File: config.mk
export PLATFORM = asap7
export DESIGN_NAME = fetch_stage
export DESIGN_NICKNAME = d
export VERILOG_FILES = /design/src/rtl/fetch_pkg.sv /design/src/rtl/fetch_hold_buffer.sv /design/src/rtl/fetch_stage.sv
export SDC_FILE = /design/constraint.sdc
export NUM_CORES = 1
export LEC_CHECK = 0
export BUFFER_PORTS_ARGS = -buffer_cell BUFx2_ASAP7_75t_R
export CELL_PAD_IN_SITES_DETAIL_PLACEMENT = 1
export CELL_PAD_IN_SITES_GLOBAL_PLACEMENT = 1
export CORE_ASPECT_RATIO = 1.1
export CORE_MARGIN = 1.5
export CORE_UTILIZATION = 40
export CORNER = TC
export DETAILED_ROUTE_END_ITERATION = 7
export GPL_TIMING_DRIVEN = 1
export PLACE_DENSITY = 0.72
export SYNTH_ARGS = -nofsm -noshare
export SYNTH_HDL_FRONTEND = slang
export SYNTH_HIERARCHICAL = 1
export SYNTH_MINIMUM_KEEP_SIZE = 0
export SYNTH_SLANG_ARGS = --single-unit
File: constraint.sdc
# times in ps, capacitances in fF
create_clock -name clk -period 540 [get_ports clk]
set_input_delay 27 -clock clk [delete_from_list [all_inputs] [get_ports clk]]
set_output_delay 27 -clock clk [all_outputs]
set_load 10 [all_outputs]
File: src/rtl/fetch_pkg.sv
// Shared types and constants for the instruction-fetch stage.
package fetch_pkg;

   localparam int unsigned XLEN = 64;
   localparam int unsigned ILEN = 32;

   localparam logic [ILEN-1:0] NOP_INSTR = 32'h00000013;

   typedef enum logic [1:0] {
      S_REQ   = 2'd0,
      S_WAIT  = 2'd1,
      S_DRAIN = 2'd2,
      S_HOLD  = 2'd3
   } fetch_state_e;

endpackage

File: src/rtl/fetch_hold_buffer.sv
// One-entry pc+instr holding register for a response that arrives while IF/ID is stalled.
// Ports:
//   clk, rst_n          clock, async active-low reset
//   load                capture load_pc/load_instr, set valid
//   clear               drop the entry (wins over load)
//   load_pc, load_instr data to capture
//   valid, pc, instr    registered entry contents
module fetch_hold_buffer
   import fetch_pkg::*;
(
   input  logic            clk,
   input  logic            rst_n,
   input  logic            load,
   input  logic            clear,
   input  logic [XLEN-1:0] load_pc,
   input  logic [ILEN-1:0] load_instr,
   output logic            valid,
   output logic [XLEN-1:0] pc,
   output logic [ILEN-1:0] instr
);

   // Entry register; clear has priority so a redirect always empties it.
   always_ff @(posedge clk or negedge rst_n) begin
      if (!rst_n) begin
         valid <= 1'b0;
         pc    <= '0;
         instr <= NOP_INSTR;
      end else if (clear) begin
         valid <= 1'b0;
      end else if (load) begin
         valid <= 1'b1;
         pc    <= load_pc;
         instr <= load_instr;
      end
   end

endmodule

File: src/rtl/fetch_stage.sv
// Instruction-fetch stage: owns the PC, issues one imem request at a time over
// req/gnt/rvalid, fills the IF/ID register under hazard stalls and applies
// EX-stage redirects, discarding wrong-path responses.
// Ports:
//   clk, rst_n                          clock, async active-low reset
//   stall_i                             hold IF/ID
//   br_taken_i, br_target_i             redirect request and target
//   imem_req_o, imem_addr_o             request valid / address (PC)
//   imem_gnt_i, imem_rvalid_i,
//   imem_rdata_i                        memory handshake and response word
//   if_id_valid_o, if_id_pc_o,
//   if_id_instr_o                       IF/ID pipeline register
module fetch_stage
   import fetch_pkg::*;
#(
   parameter logic [XLEN-1:0] RESET_PC = 64'h0
) (
   input  logic            clk,
   input  logic            rst_n,
   input  logic            stall_i,
   input  logic            br_taken_i,
   input  logic [XLEN-1:0] br_target_i,
   output logic            imem_req_o,
   output logic [XLEN-1:0] imem_addr_o,
   input  logic            imem_gnt_i,
   input  logic            imem_rvalid_i,
   input  logic [ILEN-1:0] imem_rdata_i,
   output logic            if_id_valid_o,
   output logic [XLEN-1:0] if_id_pc_o,
   output logic [ILEN-1:0] if_id_instr_o
);

   fetch_state_e    state_q, state_d;
   logic [XLEN-1:0] pc_q;
   logic [XLEN-1:0] req_pc_q;
   logic [XLEN-1:0] target_aligned;

   logic            gnt;
   logic            accept;
   logic            buf_load;
   logic            buf_clear;
   logic            ifid_load_mem;
   logic            ifid_load_buf;

   logic            buf_valid;
   logic [XLEN-1:0] buf_pc;
   logic [ILEN-1:0] buf_instr;

   // A grant only counts against a request we are actually presenting.
   assign gnt            = imem_gnt_i & imem_req_o;
   assign target_aligned = {br_target_i[XLEN-1:2], 2'b00};
   assign imem_addr_o    = pc_q;

   // State register.
   always_ff @(posedge clk or negedge rst_n) begin
      if (!rst_n) begin
         state_q <= S_REQ;
      end else begin
         state_q <= state_d;
      end
   end

   // Next state and datapath controls; a redirect overrides every other event.
   always_comb begin
      state_d       = state_q;
      accept        = 1'b0;
      buf_load      = 1'b0;
      buf_clear     = 1'b0;
      ifid_load_mem = 1'b0;
      ifid_load_buf = 1'b0;
      unique case (state_q)
         S_REQ: begin
            if (br_taken_i) begin
               // A grant in the redirect cycle leaves a response in flight.
               state_d = gnt ? S_DRAIN : S_REQ;
            end else if (gnt) begin
               accept  = 1'b1;
               state_d = S_WAIT;
            end
         end
         S_WAIT: begin
            if (br_taken_i) begin
               state_d = imem_rvalid_i ? S_REQ : S_DRAIN;
            end else if (imem_rvalid_i) begin
               if (stall_i) begin
                  buf_load = 1'b1;
                  state_d  = S_HOLD;
               end else begin
                  ifid_load_mem = 1'b1;
                  state_d       = S_REQ;
               end
            end
         end
         S_DRAIN: begin
            if (imem_rvalid_i) begin
               state_d = S_REQ;
            end
         end
         S_HOLD: begin
            if (br_taken_i) begin
               buf_clear = 1'b1;
               state_d   = S_REQ;
            end else if (!stall_i) begin
               ifid_load_buf = buf_valid;
               buf_clear     = 1'b1;
               state_d       = S_REQ;
            end
         end
         default: state_d = S_REQ;
      endcase
   end

   // Request valid is registered from the next state so it stays low during reset.
   always_ff @(posedge clk or negedge rst_n) begin
      if (!rst_n) begin
         imem_req_o <= 1'b0;
      end else begin
         imem_req_o <= (state_d == S_REQ);
      end
   end

   // PC and outstanding-request address.
   always_ff @(posedge clk or negedge rst_n) begin
      if (!rst_n) begin
         pc_q     <= RESET_PC;
         req_pc_q <= '0;
      end else if (br_taken_i) begin
         pc_q <= target_aligned;
      end else if (accept) begin
         req_pc_q <= pc_q;
         pc_q     <= pc_q + XLEN'(4);
      end
   end

   // IF/ID register: redirect kills, stall holds, otherwise load or bubble.
   always_ff @(posedge clk or negedge rst_n) begin
      if (!rst_n) begin
         if_id_valid_o <= 1'b0;
         if_id_pc_o    <= '0;
         if_id_instr_o <= NOP_INSTR;
      end else if (br_taken_i) begin
         if_id_valid_o <= 1'b0;
      end else if (ifid_load_mem) begin
         if_id_valid_o <= 1'b1;
         if_id_pc_o    <= req_pc_q;
         if_id_instr_o <= imem_rdata_i;
      end else if (ifid_load_buf) begin
         if_id_valid_o <= 1'b1;
         if_id_pc_o    <= buf_pc;
         if_id_instr_o <= buf_instr;
      end else if (!stall_i) begin
         if_id_valid_o <= 1'b0;
      end
   end

   fetch_hold_buffer u_hold_buffer (
      .clk        (clk),
      .rst_n      (rst_n),
      .load       (buf_load),
      .clear      (buf_clear),
      .load_pc    (req_pc_q),
      .load_instr (imem_rdata_i),
      .valid      (buf_valid),
      .pc         (buf_pc),
      .instr      (buf_instr)
   );

endmodule

==> flow_summary_export.csv <==
group,metric,value,unit
floorplan,initial_core_util,40.4,%
placed_design,post_dp_cell_area,280,um2
timing,grt_setup_unrepaired,"false",
cells_and_area,final_cell_count_no_fill,2768,
timing,worst_case_headroom_to_the_max_slew_limit,23.7,%
synthesis,synth_cells,1809,
clock_network,clock_tree_from_tritoncts,"done",
pwr,static-leakage-power,212,nW
synthesis,synth_async_sr_flop_share,100,%
floorplan,die_w,26.8,um
synthesis,netlist-cell-type-count,42,
pwr,power.ir.vdd_worst,0.00313,V
synthesis,synth_top_cells_by_count,"395 x INVx1_ASAP7_75t_R, 321 x DFFASRHQNx1_ASAP7_75t_R, 111 x AND3x1_ASAP7_75t_R",
global_routing,maximum_number_of_pins_on_one_net_before_global_route_repair,98,
synthesis,yosysMostFrequentCell,"INVx1_ASAP7_75t_R",
run_status,result_of_the_run,"complete, no violations",
synthesis,synth_seq_cells,321,
global_routing,first_global_vias,18494,
clock_network,post-cts-setup-buffers,0,
global_routing,gr-total-overflow,0,
timing,final_period_minus_worst_setup_slack,410,ps
synthesis,synth.largest_area_cell,"DFFASRHQNx1_ASAP7_75t_R",
synthesis,mappedNetlistArea,248,um2
worst_hold_path,hold_path.class,"input pin to flip-flop",
timing,timing.final.max_slew_violations,0,
cells_and_area,antennaDiodeCount,0,
timing,post-route-period-util,75.8,%
detailed_routing,m4WireLength,722,um
global_routing,gr-usage-all-layers,10.7,%
timing,worst-slew-pin-transition,244,ps
worst_setup_path,critical_path.max_fanout,18,
placed_design,gp_congestion,0.572,
synthesis,synthTopCellsByArea,"DFFASRHQNx1_ASAP7_75t_R 49%, INVx1_ASAP7_75t_R 7.0%, OA21x2_ASAP7_75t_R 4.2%",
clock_network,cts.hold.buffers_added,245,
worst_setup_path,critical_path_start_end_classification,"flip-flop to flip-flop",
clock_network,clock_latency,91,ps
clock_network,cts_made_buffers,19,
clock_network,clk_root_buffer_cell,"BUFx8_ASAP7_75t_R",
pwr,pwr_density_cell,10200,nW/um2
placed_design,placedCellCount,2484,
timing,fin_skew,10.0,ps
synthesis,yosysSeqAreaShare,49.0,%
cells_and_area,layout-drive-gt1-share,33.5,%
floorplan,placeableCoreArea,614,um2
detailed_routing,detailed_router_iteration_count_before_antenna_repair,4,
synthesis,synth_top_flop_cell,"DFFASRHQNx1_ASAP7_75t_R",
placed_design,dp_hpwl,4650,um
cells_and_area,nNetsFinal,2666,
worst_setup_path,worst_setup_path_start_kind,"flip-flop",
floorplan,row_count,96,
detailed_routing,drt_first_iter_violations,506,
synthesis,yosys_warnings,33,
floorplan,fp.dieArea,780,um2
timing,setup-tns-final,0,ps
global_routing,wire_length_of_the_first_global_routing_pass,10700,um
worst_setup_path,worst_ep_arrival_time,487,ps
placed_design,io_buffer_count,259,
cells_and_area,layout.cell_area.non_filler,306,um2
clock_network,h-tree-depth,1,
clock_network,clock_path_buffers,3,
detailed_routing,route.layer.m2.wl,2650,um
synthesis,netlist.area_leader.share,49.0,%
flow_run,max_cap_viol_count,0,
synthesis,post_synth.cell_area_avg,0.137,um2
detailed_routing,route.vias.total,19586,
timing,report.final.hold_viol_count,0,
detailed_routing,route.detailed.drc,0,
timing,setup_violations,0,
floorplan,pin_count,264,
detailed_routing,m3_length,3560,um
detailed_routing,route.antenna.remaining_nets,0,
worst_setup_path,critPathRequiredTime,618,ps
cells_and_area,syn2layout_area_growth,23.4,%
worst_setup_path,critPathCaptureType,"flip-flop",
floorplan,chipHeight,29.1,um
timing,achievable-frequency,2.44,GHz
detailed_routing,detail_route.wirelength,7090,um
detailed_routing,route.detailed.wl_per_inst,2.56,um
worst_setup_path,r2r_cells,6,
clock_network,clkSlewWorstSetupHoldPaths,17,ps
detailed_routing,via_per_instance_ratio,7.08,
worst_hold_path,min_delay_path_depth,5,
clock_network,cts.sink_count,321,
metrics by stage:
stage,hold WS (ps),power (mW),util [%],setup WS [ps]
2_1_floorplan,0.332,2.29,-,215
3_3_place_gp,48.1,2.52,45.6,147
3_5_place_dp,46.6,2.54,45.6,144
4_1_cts,0.0359,3.12,49.7,133
5_1_grt,0.0986,3.21,49.9,119
6_report,5.58,3.11,49.9,130
where the power goes:
group / internal, mW / switching, mW
Sequential: 1.06 / 0.191
Clock: 0.263 / 0.262
Combinational: 0.515 / 0.817
registers in the layout, summed over array words and instances, names as in the netlist:
signal               count
u_hold_buffer/valid      1
req_pc_q                62
imem_addr_o             62
state_q                  2
if_id_valid_o            1
imem_req_o               1
if_id_instr_o           32
u_hold_buffer/pc        64
u_hold_buffer/instr     32
if_id_pc_o              64
final cells by class:
| class | instances | area, um2 |
|---|---|---|
| tie cells | 325 | 14.2 |
| clock inverters | 9 | 1.08 |
| flip-flops and latches | 321 | 122 |
| inverters | 396 | 17.4 |
| repair buffers | 529 | 40.0 |
| multi-input cells | 972 | 100 |
| clock buffers | 24 | 6.52 |
| fillers | 4260 | 308 |
| well taps | 192 | 5.60 |
path summary, 6_finish.rpt:
kind,from,to,slack (ps)
worst max register to register,imem_addr_o[2],imem_addr_o[33],130
worst min register to register,if_id_pc_o[5],if_id_pc_o[5],57
max in group asynchronous,rst_n,u_hold_buffer/instr[0],397
worst max-delay path,imem_addr_o[2],imem_addr_o[33],130
min in group asynchronous,rst_n,if_id_pc_o[0],10
worst min-delay path,br_target_i[20],imem_addr_o[20],6
cell families (layout without fill, tap and decap cells):
group	Yosys count	count (layout)	share of synthesized area [%]
buf+inv	513	958	10.7
flops	321	321	49.0
other cells	3	325	0.0528
compound gates	440	440	20.0
simple gates	511	511	18.9
xor+xnor	21	21	1.36
cells in the final DEF, fill, tap and decap left out, types with 19 or more instances in the layout:
cell | netlist | layout
BUFx2_ASAP7_75t_R | 97 | 508
OR3x1_ASAP7_75t_R | 83 | 83
NAND2x1_ASAP7_75t_R | 70 | 70
DFFASRHQNx1_ASAP7_75t_R | 321 | 321
OR5x1_ASAP7_75t_R | 19 | 19
OR2x2_ASAP7_75t_R | 27 | 27
AO21x1_ASAP7_75t_R | 103 | 103
XNOR2x2_ASAP7_75t_R | 21 | 21
AO21x2_ASAP7_75t_R | 40 | 40
TIEHIx1_ASAP7_75t_R | 2 | 321
NOR2x1_ASAP7_75t_R | 49 | 49
AOI21x1_ASAP7_75t_R | 62 | 62
AND2x2_ASAP7_75t_R | 73 | 73
INVx1_ASAP7_75t_R | 395 | 394
AO22x1_ASAP7_75t_R | 69 | 69
OA21x2_ASAP7_75t_R | 103 | 103
OR4x1_ASAP7_75t_R | 60 | 60
AND3x1_ASAP7_75t_R | 111 | 111
critical path, stage by stage (launching register included):
cell	delay [ps]
DFFASRHQNx1_ASAP7_75t_R	76
OR4x1_ASAP7_75t_R	60
OR4x1_ASAP7_75t_R	92
OR3x1_ASAP7_75t_R	77
OA21x2_ASAP7_75t_R	39
AO22x1_ASAP7_75t_R	26
BUFx2_ASAP7_75t_R	19
per-layer routing:
layer,up-vias,global-route usage (%),part of all wire [%]
M5,0,1.66,2.2
M3,1211,22.6,50
M7,-,0,0
M4,164,2.73,10
M6,0,0,0
M2,11135,25.2,37
M1,7076,-,-
Power figures use the tool's default switching activity.
